==> src/rtl/alu_pkg.sv <==
// alu_pkg: shared ALU control codes, slice operation codes and serial FSM states
package alu_pkg;
  localparam logic [3:0] ALU_AND = 4'b0000;
  localparam logic [3:0] ALU_OR  = 4'b0001;
  localparam logic [3:0] ALU_ADD = 4'b0010;
  localparam logic [3:0] ALU_SUB = 4'b0110;
  localparam logic [3:0] ALU_SLT = 4'b0111;
  localparam logic [3:0] ALU_NOR = 4'b1100;
  localparam logic [1:0] OP_AND = 2'b00;
  localparam logic [1:0] OP_OR  = 2'b01;
  localparam logic [1:0] OP_ADD = 2'b10;
  localparam logic [1:0] OP_SLT = 2'b11;
  typedef enum logic [1:0] {IDLE, RUN, DONE} state_t;
endpackage

==> src/rtl/bit_alu.sv <==
// bit_alu: 1-bit MIPS ALU slice with optional operand inversion and less passthrough
module bit_alu
  import alu_pkg::*;
(
  input  logic       a,
  input  logic       b,
  input  logic       carry_in,
  input  logic       less,
  input  logic       a_invert,
  input  logic       b_invert,
  input  logic [1:0] operation,
  output logic       result,
  output logic       carry_out
);
  logic aa, bb, sum;
  // invert operands, form full-adder sum/carry, then select by operation
  always_comb begin
    aa = a ^ a_invert;
    bb = b ^ b_invert;
    sum = aa ^ bb ^ carry_in;
    carry_out = (aa & bb) | (aa & carry_in) | (bb & carry_in);
    result = operation == OP_AND ? aa & bb :
             operation == OP_OR  ? aa | bb :
             operation == OP_ADD ? sum : less;
  end
endmodule

==> src/rtl/serial_alu.sv <==
// serial_alu: bit-serial MIPS ALU running one bit_alu slice over WIDTH cycles
module serial_alu
  import alu_pkg::*;
#(
  parameter int WIDTH = 32
) (
  input  logic             clk,
  input  logic             rst_n,
  input  logic             start,
  input  logic [WIDTH-1:0] a,
  input  logic [WIDTH-1:0] b,
  input  logic [3:0]       alu_ctrl,
  output logic             busy,
  output logic             done,
  output logic [WIDTH-1:0] result,
  output logic             zero,
  output logic             overflow,
  output logic             carry_out
);
  localparam int IW = $clog2(WIDTH);
  state_t state_q, state_d;
  logic [WIDTH-1:0] a_q, a_d, b_q, b_d, sh_q, sh_d, result_q, result_d, sh_next, fin;
  logic [3:0] ctrl_q, ctrl_d;
  logic [IW-1:0] idx_q, idx_d;
  logic carry_q, carry_d, zero_q, zero_d, ovf_q, ovf_d, cout_q, cout_d;
  logic s_res, s_cout, ovf_bit;
  logic [1:0] s_op;

  assign s_op = ctrl_q[1:0] == OP_SLT ? OP_ADD : ctrl_q[1:0];

  bit_alu u_slice (
    .a(a_q[0]), .b(b_q[0]), .carry_in(carry_q), .less(1'b0),
    .a_invert(ctrl_q[3]), .b_invert(ctrl_q[2]), .operation(s_op),
    .result(s_res), .carry_out(s_cout)
  );

  // next-state: latch operands on start, shift one bit per RUN cycle, finalize flags on the last bit
  always_comb begin
    state_d = state_q;
    a_d = a_q;
    b_d = b_q;
    sh_d = sh_q;
    ctrl_d = ctrl_q;
    idx_d = idx_q;
    carry_d = carry_q;
    result_d = result_q;
    zero_d = zero_q;
    ovf_d = ovf_q;
    cout_d = cout_q;
    sh_next = (sh_q >> 1) | (WIDTH'(s_res) << (WIDTH - 1));
    ovf_bit = carry_q ^ s_cout;
    fin = ctrl_q[1:0] == OP_SLT ? WIDTH'(s_res ^ ovf_bit) : sh_next;
    if (start && state_q != RUN) begin
      a_d = a;
      b_d = b;
      ctrl_d = alu_ctrl;
      idx_d = '0;
      carry_d = alu_ctrl[2];
      state_d = RUN;
    end else if (state_q == DONE) begin
      state_d = IDLE;
    end else if (state_q == RUN) begin
      a_d = a_q >> 1;
      b_d = b_q >> 1;
      sh_d = sh_next;
      carry_d = s_cout;
      idx_d = idx_q + 1'b1;
      if (idx_q == IW'(WIDTH - 1)) begin
        state_d = DONE;
        result_d = fin;
        zero_d = fin == '0;
        ovf_d = ctrl_q[1] & ovf_bit;
        cout_d = ctrl_q[1] & s_cout;
      end
    end
  end

  // state and datapath registers, cleared asynchronously
  always_ff @(posedge clk or negedge rst_n) begin
    if (!rst_n) begin
      state_q <= IDLE;
      a_q <= '0;
      b_q <= '0;
      sh_q <= '0;
      ctrl_q <= '0;
      idx_q <= '0;
      carry_q <= 1'b0;
      result_q <= '0;
      zero_q <= 1'b0;
      ovf_q <= 1'b0;
      cout_q <= 1'b0;
    end else begin
      state_q <= state_d;
      a_q <= a_d;
      b_q <= b_d;
      sh_q <= sh_d;
      ctrl_q <= ctrl_d;
      idx_q <= idx_d;
      carry_q <= carry_d;
      result_q <= result_d;
      zero_q <= zero_d;
      ovf_q <= ovf_d;
      cout_q <= cout_d;
    end
  end

  assign busy = state_q == RUN;
  assign done = state_q == DONE;
  assign result = result_q;
  assign zero = zero_q;
  assign overflow = ovf_q;
  assign carry_out = cout_q;
endmodule

==> config.mk <==
export PLATFORM = asap7
export DESIGN_NAME = serial_alu
export DESIGN_NICKNAME = d
export VERILOG_FILES = /design/src/rtl/alu_pkg.sv /design/src/rtl/bit_alu.sv /design/src/rtl/serial_alu.sv
export SDC_FILE = /design/constraint.sdc
export NUM_CORES = 1
export LEC_CHECK = 0
export ABC_AREA = 1
export BUFFER_PORTS_ARGS = -buffer_cell BUFx2_ASAP7_75t_R
export CAP_MARGIN = 25
export CORE_ASPECT_RATIO = 0.75
export CORE_MARGIN = 1
export CORE_UTILIZATION = 55
export CORNER = TC
export DETAILED_ROUTE_END_ITERATION = 10
export PLACE_DENSITY = 0.78
export SETUP_SLACK_MARGIN = 2.0
export SYNTH_ARGS = -nofsm -noshare
export SYNTH_HDL_FRONTEND = slang
export SYNTH_HIERARCHICAL = 1
export SYNTH_MINIMUM_KEEP_SIZE = 0
export SYNTH_SLANG_ARGS = --single-unit
==> constraint.sdc <==
# times in ps, capacitances in fF
create_clock -name clk -period 420 [get_ports clk]
set_input_delay 42 -clock clk [delete_from_list [all_inputs] [get_ports clk]]
set_output_delay 42 -clock clk [all_outputs]
set_load 3 [all_outputs]
; ---- Word level (Yosys, flattened, before mapping)
; Index checks and enable logic that the tools add are counted.
[classes]
addsub = 1
n_eq_ne = 8
n_mux = 21
bitwise = 17
reduce_logical = 10
[ops]
columns = operator, count
row1 = two-way mux 32 bit, 7
row2 = logical NOT 32 bit, 1
row3 = OR 31 x 32 -> 32 bit, 1
row4 = two-way mux 5 bit, 3
row5 = two-way mux 2 bit, 5
row6 = "equality test 2 bit, second input constant", 3
row7 = two-way mux 1 bit, 6
row8 = nonzero test 3 bit, 2
row9 = bitwise XOR 1 bit, 6
row10 = "adder 5 x 1 -> 5 bit, second input constant", 1
row11 = AND 1 bit, 5
row12 = "equality test 5 bit, second input constant", 1
row13 = "equality test 2 x 1 -> 1 bit, second input constant", 2
row14 = "inequality test 2 x 1 -> 1 bit, second input constant", 2
row15 = AND reduction 2 bit, 2
row16 = AND reduction 4 bit, 1
row17 = OR 1 bit, 3
row18 = AND reduction 3 bit, 1
row19 = logical NOT 2 bit, 1
row20 = NOT 1 bit, 2
row21 = nonzero test 2 bit, 1
row22 = logical AND 1 bit, 1
[word_totals]
regBits = 143
inputBits = 71
out_inout_bits = 37
elab_cells = 68

; ---- Depth between registers and ports, before layout
; Gate-level depths: netlist of the first run.
[depth]
ltp_word = 9
ltp_mapped = 15
ltp_nobuf = 15

; ---- Hierarchy
; The synthesis of the first run kept the hierarchy.
[modules_own_cells]
columns = module, instances, cells_per_inst, area_per_inst_um2, seq_area_each_um2
row1 = serial_alu, 1, 645, 97.919, 53.829
row2 = bit_alu, 1, 15, 1.633, 0.000

; ---- Worst setup path after synthesis of the first run
; OpenSTA, ideal clock, no wires.
[synth_path]
kind = register -> register
from = reg ctrl_q[2]
to = reg result_q[0] (netlist: result[0])
setup_time_ps = 18.9
t_arrival_ps = 305.3
required_time_ps = 401.1
path_slack_ps = 95.8
path_stages_with_launch = 14
path_buffers = 0
synth_period_minus_slack_ps = 324.2
path_cell_list = DFFASRHQNx1 -> INVx1 -> XNOR2x1 -> INVx2 -> FAx1 -> AND2x2 -> NOR2x1 -> AOI21x1 -> NAND2x2 -> INVx1 -> XOR2x2 -> AOI21x1 -> NAND2x1 -> OA21x2
[synth_via]
elab_chain_len = 8
elab_cells_between_ends = 14
cone_classes = mux (4) / bitwise (10)
[synth_rtl]
columns = element, line
row1 = "start, declared", serial_alu.sv:23  ; logic [3:0] ctrl_q, ctrl_d;
row2 = "start signal, assigned", serial_alu.sv:97  ; ctrl_q <= ctrl_d;
row3 = bitwise XOR 1 bit *, bit_alu.sv:19  ; bb = b ^ b_invert;
row4 = bitwise XOR 1 bit (2 in series), bit_alu.sv:20  ; sum = aa ^ bb ^ carry_in;
row5 = two-way mux 1 bit, bit_alu.sv:24  ; operation == OP_ADD ? sum : less;
row6 = two-way mux 1 bit, bit_alu.sv:23  ; operation == OP_OR ? aa | bb :
row7 = two-way mux 1 bit *, bit_alu.sv:22  ; result = operation == OP_AND ? aa & bb :
row8 = via s_res, serial_alu.sv:26  ; logic s_res, s_cout, ovf_bit;
row9 = bitwise XOR 1 bit *, serial_alu.sv:52  ; fin = ctrl_q[1:0] == OP_SLT ? WIDTH'(s_res ^ ovf_bit) : sh_next;
row10 = two-way mux 32 bit *, serial_alu.sv:52
row11 = "end signal, assigned", serial_alu.sv:100  ; result_q <= result_d;
row12 = "end, declared", serial_alu.sv:22  ; logic [WIDTH-1:0] a_q, a_d, b_q, b_d, sh_q, sh_d, result_q, result_d, sh_next, fin;
; Mark *: on every way through the listed nets, which the timed path passes. The rest lies on a longest branch.
; A chain may end at the register's enable or synchronous reset.

; ---- Final worst setup path of the first run
[layout_path]
from = reg state_q[0]
to = out busy
[layout_via]
elab_chain_len = 1
[layout_rtl]
columns = element, line
row1 = "start, declared", serial_alu.sv:21  ; state_t state_q, state_d;
row2 = "start signal, assigned", serial_alu.sv:93  ; state_q <= state_d;
row3 = equality test 2 x 1 -> 1 bit, serial_alu.sv:107  ; assign busy = state_q == RUN;
row4 = "end, declared", serial_alu.sv:13  ; output logic busy,
; No other way between the ends.

==> results of run 1 <==
==> sequential cells by signal, indices dropped and copies added (netlist names) <==
| register | count |
|---|---|
| carry_out | 1 |
| state_q | 2 |
| sh_q | 31 |
| idx_q | 5 |
| carry_q | 1 |
| ctrl_q | 4 |
| overflow | 1 |
| a_q | 32 |
| result | 32 |
| b_q | 32 |
| zero | 1 |
==> power breakdown <==
group	switching [mW]	internal, mW	total [mW]	leakage [nW]
logic	0.487	0.379	0.866	51.9
clock network	0.166	0.225	0.391	7.53
registers	0.101	0.615	0.716	23.1
==> worst paths after layout <==
path	start	end	slack [ps]
hold reg to reg	result[25]	result[25]	58
setup reg to reg	ctrl_q[2]	result[0]	75
setup / recovery	state_q[0]	busy	34
max in group asynchronous	rst_n	ctrl_q[0]	296
hold / removal	rst_n	result[6]	6
min in group clk	a[5]	a_q[5]	10
==> cell type report <==
class | count | area (sq um)
flip-flops and latches | 142 | 53.8
clock inverters | 10 | 1.09
clock buffers | 22 | 4.36
inverters | 133 | 5.96
repair buffers | 193 | 14.5
multi-input cells | 340 | 36.2
fillers | 864 | 51.1
tie cells | 143 | 6.25
well taps | 84 | 2.45
==> cells in the final DEF (no fill, tap or decap), types with 2 or more instances in the layout <==
| cell type | count |
|---|---|
| INVx4_ASAP7_75t_R | 3 |
| AOI21x1_ASAP7_75t_R | 25 |
| BUFx3_ASAP7_75t_R | 6 |
| XOR2x2_ASAP7_75t_R | 3 |
| OAI22x1_ASAP7_75t_R | 4 |
| AO32x1_ASAP7_75t_R | 2 |
| TIEHIx1_ASAP7_75t_R | 142 |
| INVx3_ASAP7_75t_R | 5 |
| NAND3x1_ASAP7_75t_R | 2 |
| NOR2x2_ASAP7_75t_R | 2 |
| INVx5_ASAP7_75t_R | 3 |
| AND2x2_ASAP7_75t_R | 6 |
| OA21x2_ASAP7_75t_R | 34 |
| BUFx10_ASAP7_75t_R | 21 |
| NAND2x1_ASAP7_75t_R | 14 |
| BUFx6f_ASAP7_75t_R | 2 |
| INVx2_ASAP7_75t_R | 5 |
| OAI21x1_ASAP7_75t_R | 36 |
| AO22x1_ASAP7_75t_R | 64 |
| AO21x1_ASAP7_75t_R | 102 |
| BUFx2_ASAP7_75t_R | 183 |
| BUFx4_ASAP7_75t_R | 2 |
| AND3x1_ASAP7_75t_R | 16 |
| DFFASRHQNx1_ASAP7_75t_R | 142 |
| INVx1_ASAP7_75t_R | 126 |
| NOR2x1_ASAP7_75t_R | 22 |
==> metrics by stage <==
stage               setup slack [ps]  hold slack (ps)  instances  instance area (sq um)
finish                          34.0             5.94       1067                    125
global route                    23.4             6.07       1067                    125
CTS                             42.6             7.93       1067                    125
detailed placement              78.0             58.3        958                    114
global placement                85.8             58.0        958                    114
floorplan                       95.8             20.8        801                    106
==> timing repair <==
action	in CTS	in global routing
endpoints found under the hold margin	131	0
hold buffers	77	0
setup endpoints to repair	0	0
gates resized for setup	0	0
==> Yosys cell counts <==
master / instances
XOR2x2_ASAP7_75t_R: 3
INVx4_ASAP7_75t_R: 1
INVx3_ASAP7_75t_R: 1
AO22x1_ASAP7_75t_R: 64
BUFx3_ASAP7_75t_R: 8
AO221x1_ASAP7_75t_R: 1
AOI21x1_ASAP7_75t_R: 25
AO21x1_ASAP7_75t_R: 102
NAND3x1_ASAP7_75t_R: 2
FAx1_ASAP7_75t_R: 1
OAI22x1_ASAP7_75t_R: 4
OA22x2_ASAP7_75t_R: 1
AND2x2_ASAP7_75t_R: 6
TIELOx1_ASAP7_75t_R: 1
AO32x1_ASAP7_75t_R: 2
NOR3x2_ASAP7_75t_R: 1
NAND2x2_ASAP7_75t_R: 1
BUFx6f_ASAP7_75t_R: 2
AND3x1_ASAP7_75t_R: 16
NOR2x1_ASAP7_75t_R: 22
XNOR2x1_ASAP7_75t_R: 1
INVx1_ASAP7_75t_R: 126
INVx2_ASAP7_75t_R: 5
TIEHIx1_ASAP7_75t_R: 1
AND2x4_ASAP7_75t_R: 1
OR2x2_ASAP7_75t_R: 1
BUFx4f_ASAP7_75t_R: 1
NAND2x1_ASAP7_75t_R: 14
OA21x2_ASAP7_75t_R: 34
BUFx2_ASAP7_75t_R: 32
DFFASRHQNx1_ASAP7_75t_R: 142
NOR2x2_ASAP7_75t_R: 2
OAI21x1_ASAP7_75t_R: 36
==> critical path, delay by kind of cell (launching register included) <==
| kind | cells | cell delay [ps] |
|---|---|---|
| simple gates | 1 | 25 |
| flops | 1 | 69 |
| buf+inv | 3 | 136 |
==> layer usage <==
layer,vias to the layer above,global-route usage,part of all wire
M1,2649,-,-
M5,0,0.0341,0.042
M4,85,0.0315,0.098
M2,3883,0.231,0.36
M3,439,0.204,0.50
M6,0,0,0
M7,-,0,0
==> kinds of logic after synthesis <==
group / synth area share
flops: 0.541
simple gates: 0.0639
xor+xnor: 0.00659
compound gates: 0.291
fa+ha+maj: 0.00205
buf+inv: 0.0945
other cells: 0.000879
==> reports/qor.txt, run 1 <==
===============================================================================
Minimum period implied by the final worst setup slack                    386 ps
Biggest cell delay along the critical path                                70 ps
Post-synth design cell area                                          99.6 sq um
Total congestion overflow                                                     0
Buffer levels on the longest clock path                                       2
Master of the slowest instance on the critical path                BUFx3_ASAP7_75t_R
Required time reported for the critical path endpoint                    378 ps
Number of sinks on the clock net                                            142
Average wire per cell in the routed design                              1.78 um
Post-route ant nets                                                           0
Sum of M4 wire segment lengths after detailed routing                    187 um
Number of ports placed on the die boundary                                  108
Lkg Pwr                                                                 82.5 nW
Final HPWL DP                                                           1270 um
Instance count of the mapped netlist                                        660
Vias per std cell                                                          6.61
Critical Setup Path Class                                          flip-flop to primary output
Chip Height                                                             13.7 um
Worst vdd ir                                                            6500 uV
Die W                                                                   17.5 um
Wire length reported by the detailed router                             1900 um
Nets                                                                       1042
Number of buffers inserted by port buffering                                107
Fin. Hold Viols                                                               0
Clock transition at path regs                                             16 ps
Number of DRC markers after the initial detailed-route iteration            169
Maximum operating frequency                                            2590 MHz
Clock tree from TritonCTS                                                  done
Final core utilization                                                    0.709
Count of unresolved DRC violations after routing                              0
Die area                                                              239 sq um
Final Max Tran Viols                                                          0
Initial core utilization                                                  0.566
Number of setup violations in the final report                                0
Kind of end point of the critical path                             primary output
Distinct cells, synth                                                        33
Inserted Diodes                                                               0
Vias after detailed routing                                                7056
Cell types occupying the most area after synthesis                 DFFASRHQNx1_ASAP7_75t_R, AO21x1_ASAP7_75t_R, AO22x1_ASAP7_75t_R
RSZ-0062 raised after global routing                                      false
Area delta synth->final                                                   25.2%
Final GP Congestion                                                       0.544
Number of max-cap violations                                                  0
Count of buffers added by post-CTS timing repair for setup                    0
Drt pass-1 iters                                                              3
Yosys top cell area share                                                 0.541
Path depth of the worst reg2reg path                                         13
Routed wire length on M3                                                 947 um
Insertion delay to the later sink of the worst-skew pair                  85 ps
H-tree Lvls                                                                   4
Total Routing Usage GR                                                    0.102
Syn avg cell area                                                   0.151 sq um
Buffer cell driving the clock tree root                            BUFx4_ASAP7_75t_R
Total number of yosys warnings                                               33
Core region area                                                      176 sq um
Number of buffers created by CTS                                             17
Num rows                                                                     42
Ordered cell list for the critical path                            INVx2 > AND2x4 > BUFx3 > BUFx2
Number of synthesized register bits                                         142
Ratio of cells with drive above 1 in the final layout                     0.287
Sequential share of the synthesized area                                  0.541
Transition time at the pin with the least slew margin                    192 ps
Final critical-path share of the clock period                             0.919
Via count of the first global-routing pass                                 6765
Outcome                                                               completed
Worst max-slew margin expressed relative to the limit                     0.401
Power Dens Cells                                                   15800 nW/um^2
Largest net degree at the start of global routing                            69
Category of the worst setup path launch point                         flip-flop
Final Total Pwr                                                         1.97 mW
Post-route M2 wirelength                                                 686 um
Signal arrival time at the worst endpoint                                344 ps
Global-route wire length before repair                                  3150 um
Class of the tightest hold or removal check                        input port to asynchronous set/reset pin
Max Fanout on Critical Path                                                  68
Total negative slack                                                       0 ps
Leading area contributor after synthesis                           DFFASRHQNx1_ASAP7_75t_R
Worst clock skew                                                        5.57 ps
===============================================================================
No activity file was read; power rests on OpenSTA's default activity.
==> run 2, diff against run 1 <==
clock period = 470 ps   (was 420 ps; I/O delays follow)
==> run 2 against run 1 <==
Sequential cell count stayed put. First-iteration DRC count is 18% lower. Routed wire length is 3.8% lower. Worst hold slack worse by 4.7 ps. Critical path type is now flip-flop to flip-flop. Critical endpoint is now b_q[18].
==> reports/qor.txt, run 2 (synthesis gave the netlist of run 1 again) <==
===============================================================================
Commonest non-fill, non-tap cell in the layout                     BUFx2_ASAP7_75t_R
Clock transition at path regs                                             16 ps
Sequential cell fraction of total power                                   0.369
Final HPWL DP                                                           1200 um
Worst max-slew margin expressed relative to the limit                     0.227
Lkg Pwr                                                                 81.2 nW
Core region area                                                      176 sq um
Required time reported for the critical path endpoint                    546 ps
Final WS setup                                                          52.2 ps
Number of setup violations in the final report                                0
Total negative slack                                                       0 ps
Vias per std cell                                                          6.58
Class of the tightest hold or removal check                        input port to asynchronous set/reset pin
Die area                                                              239 sq um
RSZ-0062 raised after global routing                                      false
Category of the worst setup path launch point                         flip-flop
Count of unresolved DRC violations after routing                              0
Max Fanout on Critical Path                                                  69
Post-route ant nets                                                           0
Chip Height                                                             13.7 um
Wire length reported by the detailed router                             1830 um
Number of sinks on the clock net                                            142
Number of buffers inserted by port buffering                                107
Setup Slack @ Placement                                                 70.9 ps
Vias after detailed routing                                                7005
Net switching share of the total power                                    0.393
Outcome                                                               completed
Via count of the first global-routing pass                                 6564
Fin. Hold Viols                                                               0
Buffer cell driving the clock tree root                            BUFx4_ASAP7_75t_R
Number of DRC markers after the initial detailed-route iteration            138
Total Routing Usage GR                                                   0.0953
Nets                                                                       1039
Initial core utilization                                                  0.566
Maximum operating frequency                                            2390 MHz
Number of buffers created by CTS                                             17
Die W                                                                   17.5 um
Num rows                                                                     42
Fill count                                                                  898
Clock power share                                                         0.193
Total congestion overflow                                                     0
Buffer levels on the longest clock path                                       2
Minimum period implied by the final worst setup slack                    418 ps
Drt pass-1 iters                                                              4
Number of resized instances in the post-cts repair step                       0
Net Switching                                                          0.683 mW
Most frequent cells in the layout                                  BUFx2_ASAP7_75t_R, DFFASRHQNx1_ASAP7_75t_R, TIEHIx1_ASAP7_75t_R
Internal Pwr Total                                                      1.05 mW
Average wire per cell in the routed design                              1.72 um
Transition time at the pin with the least slew margin                    248 ps
Inserted Diodes                                                               0
Number of ports placed on the die boundary                                  108
H-tree Lvls                                                                   4
Worst vdd ir                                                            6550 uV
Power Dens Cells                                                   14000 nW/um^2
Ratio of cells with drive above 1 in the final layout                     0.285
Multi-input combinational cell area                                  36.2 sq um
Final Max Tran Viols                                                          0
Final Total Pwr                                                         1.74 mW
Signal arrival time at the worst endpoint                                494 ps
Area delta synth->final                                                   24.9%
Largest net degree at the start of global routing                            86
Global-route wire length before repair                                  3010 um
Worst clock skew                                                        6.09 ps
Kind of end point of the critical path                                flip-flop
Clock tree from TritonCTS                                                  done
Insertion delay to the later sink of the worst-skew pair                  85 ps
Final critical-path share of the clock period                             0.889
Gate power share                                                          0.438
Sequential cell area                                                 53.8 sq um
Final GP Congestion                                                       0.546
Critical Setup Path Class                                          flip-flop to flip-flop
Number of max-cap violations                                                  0
===============================================================================
## run 2: repair_timing
item,CTS,global route
hold buffers,68,7
endpoints found under the hold margin,66,9
setup buffers,0,0
## run 2: final timing paths
check,start,to,slack (ps),cells past startpoint
worst max-delay path,state_q[0],b_q[18],52,6
worst min register to register,result[20],result[20],57,1
max in group asynchronous,rst_n,b_q[6],309,3
min in group clk,a[7],a_q[7],15,4
worst min-delay path,rst_n,result[8],1,2
worst max register to register,state_q[0],b_q[18],52,6
## run 2: area by class of cell
| class | count | area share |
|---|---|---|
| timing repair buffer | 190 | 0.113 |
| multi-input combinational | 340 | 0.291 |
| clock inverter | 15 | 0.0181 |
| clock buffer | 17 | 0.0271 |
| inverter | 133 | 0.0480 |
| tap | 84 | 0.0197 |
| sequential | 142 | 0.433 |
| tie | 143 | 0.0503 |
## run 2: per-layer routing
metal,up-vias,GRT usage,wire [um]
M7,-,0,0
M6,0,0,0
M5,0,0.0332,75
M4,86,0.0343,196
M3,451,0.182,877
M2,3825,0.221,677
M1,2643,-,-
## run 2: power groups by stage
| stage | clock [mW] | sequential (mW) | combinational (mW) |
|---|---|---|---|
| final | 0.335 | 0.641 | 0.761 |
| after global routing | 0.351 | 0.650 | 0.801 |
| after CTS | 0.339 | 0.642 | 0.760 |
| after detailed placement | 0 | 0.650 | 0.746 |
| after global placement | 0 | 0.647 | 0.736 |
| after floorplan | 0 | 0.630 | 0.663 |
## run 2: metrics by stage
stage	hold WS, ps	util	std cells	cell area, sq um
4_1_cts	0.166	0.705	1057	124
2_1_floorplan	25.8	-	801	106
3_3_place_gp	57.7	0.644	957	113
6_report	1.22	0.707	1064	124
3_5_place_dp	58.1	0.644	957	113
5_1_grt	7.76	0.707	1064	124
## run 2: worst max-delay path, cell delays in order (launching register included)
cell and delay (ps):
DFFASRHQNx1_ASAP7_75t_R 67, INVx2_ASAP7_75t_R 15, AND2x4_ASAP7_75t_R 23, BUFx3_ASAP7_75t_R 70, NOR2x2_ASAP7_75t_R 110, AO22x1_ASAP7_75t_R 56, AO21x1_ASAP7_75t_R 23
==> run 3, diff against run 2 <==
CORE_MARGIN = 3   (was 1)
==> run 3 against run 2 <==
First-iteration DRC count increased by 75%. Clock skew down 0.48 ps. Sequential power about the same. Routed wire length increased by 13%. Highest routed layer unchanged. Global-route usage fell by 2.9 points. Largest power group unchanged. Worst setup slack worse by 15 ps.
==> reports/qor.txt, run 3 (synthesis gave the netlist of run 1 again) <==
===============================================================================
Final critical-path share of the clock period                             0.921
Kind of end point of the critical path                                flip-flop
Sequential cell area                                                 53.8 sq um
Lkg Pwr                                                                 81.6 nW
Final Max Tran Viols                                                          0
Insertion delay to the later sink of the worst-skew pair                  84 ps
Num rows                                                                     42
Placement Cell Area                                                   113 sq um
Master of the slowest instance on the critical path                NOR2x2_ASAP7_75t_R
Chip Height                                                             17.7 um
Final Total Pwr                                                         1.75 mW
Worst flop-to-flop path startpoint                                   state_q[0]
Total negative slack                                                       0 ps
Die W                                                                   21.5 um
Power Dens Cells                                                   14100 nW/um^2
Minimum period implied by the final worst setup slack                    433 ps
Critical Setup Path Class                                          flip-flop to flip-flop
Placed cell count                                                           956
Critical path buffer and inverter count                                       2
Vias after detailed routing                                                6979
Via count of the first global-routing pass                                 6621
Ordered cell list for the critical path                            INVx2 > AND2x4 > BUFx3 > NOR2x2 > AO22x1 > AO21x1
Final HPWL DP                                                           1440 um
Inserted Diodes                                                               0
Vias per std cell                                                          6.57
Drt pass-1 iters                                                              3
Max Fanout on Critical Path                                                  69
Number of ports placed on the die boundary                                  108
Number of max-cap violations                                                  0
Total congestion overflow                                                     0
Nets                                                                       1038
Largest net degree at the start of global routing                            96
Final GP Congestion                                                       0.518
RSZ-0062 raised after global routing                                      false
Number of buffers inserted by port buffering                                107
Count of unresolved DRC violations after routing                              0
Average wire per cell in the routed design                              1.94 um
Number of DRC markers after the initial detailed-route iteration            242
Transition time at the pin with the least slew margin                    289 ps
Total Routing Usage GR                                                   0.0667
Commonest non-fill, non-tap cell in the layout                     BUFx2_ASAP7_75t_R
Area delta synth->final                                                   24.4%
Final design area excluding fillers                                   124 sq um
Buffer levels on the longest clock path                                       2
Fin. Hold Viols                                                               0
Worst clock skew                                                        5.61 ps
Number of sinks on the clock net                                            142
Number of resized instances in the post-cts repair step                       0
Multi-input combinational cell area                                  36.2 sq um
Fill count                                                                  885
Gate family responsible for the most delay along the worst path    simple AND/OR/NAND/NOR gates
Class of the tightest hold or removal check                        input port to asynchronous set/reset pin
Clock transition at path regs                                             16 ps
Category of the worst setup path launch point                         flip-flop
Outcome                                                               completed
Global-route wire length before repair                                  3320 um
Wire length reported by the detailed router                             2060 um
Number of standard cells in the layout, taps in and fillers out            1063
Setup Slack @ Placement                                                 77.7 ps
Number of setup violations in the final report                                0
Maximum operating frequency                                            2310 MHz
Post-route ant nets                                                           0
Signal arrival time at the worst endpoint                                508 ps
Biggest cell delay along the critical path                               117 ps
Initial core utilization                                                  0.566
Critical path startpoint                                             state_q[0]
Required time reported for the critical path endpoint                    545 ps
Worst vdd ir                                                            6300 uV
Core region area                                                      176 sq um
H-tree Lvls                                                                   4
Buffer cell driving the clock tree root                            BUFx4_ASAP7_75t_R
Final WS setup                                                          37.1 ps
Ratio of cells with drive above 1 in the final layout                     0.284
Die area                                                              380 sq um
Most frequent cells in the layout                                  BUFx2_ASAP7_75t_R, DFFASRHQNx1_ASAP7_75t_R, TIEHIx1_ASAP7_75t_R
Clock tree from TritonCTS                                                  done
Worst max-slew margin expressed relative to the limit                    0.0971
Number of buffers created by CTS                                             17
===============================================================================
-- run 3: changes by cell type in the layout (fill, tap and decap cells not counted), sizes merged --
cell / before / now
CKINVDC: 3 / 0
INV: 145 / 143
BUF: 207 / 211
-- run 3: worst paths after layout --
check / slack, ps / to / cells past startpoint
max: 37 / b_q[2] / 6
min: 2 / a_q[28] / 2
max reg2reg: 37 / b_q[2] / 6
min reg2reg: 57 / result[23] / 1
max in group asynchronous: 306 / b_q[16] / 3
min in group clk: 15 / a_q[8] / 4
-- run 3: layer usage --
| metal | routed length, um | track usage | vias up |
|---|---|---|---|
| M1 | - | - | 2640 |
| M2 | 713 | 0.146 | 3819 |
| M3 | 980 | 0.129 | 427 |
| M4 | 260 | 0.0315 | 93 |
| M5 | 106 | 0.0206 | 0 |
| M6 | 0 | 0 | 0 |
| M7 | 0 | 0 | - |
-- run 3: worst register-to-register path, stage delays in order (launching register included) --
cell and delay (ps):
DFFASRHQNx1_ASAP7_75t_R 67, INVx2_ASAP7_75t_R 15, AND2x4_ASAP7_75t_R 22, BUFx3_ASAP7_75t_R 67, NOR2x2_ASAP7_75t_R 151, AO22x1_ASAP7_75t_R 79, AO21x1_ASAP7_75t_R 24
-- run 3: what timing repair did --
action                    in CTS  in global routing
hold buffers                  65                 10
setup buffers                  0                  0
hold endpoints to repair      63                 14
-- run 3: cell type report --
| class | instances | share of cell area |
|---|---|---|
| flip-flops and latches | 142 | 0.435 |
| multi-input cells | 340 | 0.293 |
| inverters | 133 | 0.0482 |
| clock inverters | 10 | 0.00765 |
| clock buffers | 22 | 0.0339 |
| tie cells | 143 | 0.0505 |
| repair buffers | 189 | 0.113 |
| well taps | 84 | 0.0198 |
-- run 3: where the power goes --
part	internal, mW	switching, mW	leakage (nW)
Clock	0.194	0.148	7.34
Sequential	0.550	0.0929	23.1
Combinational	0.337	0.426	51.1
Total	1.08	0.667	81.6
-- run 3: metrics by stage --
stage                util  hold WS, ps
floorplan               -         25.8
global placement    0.644         57.8
detailed placement  0.644         58.3
CTS                 0.701       0.0825
global route        0.705         4.96
finish              0.705         1.51
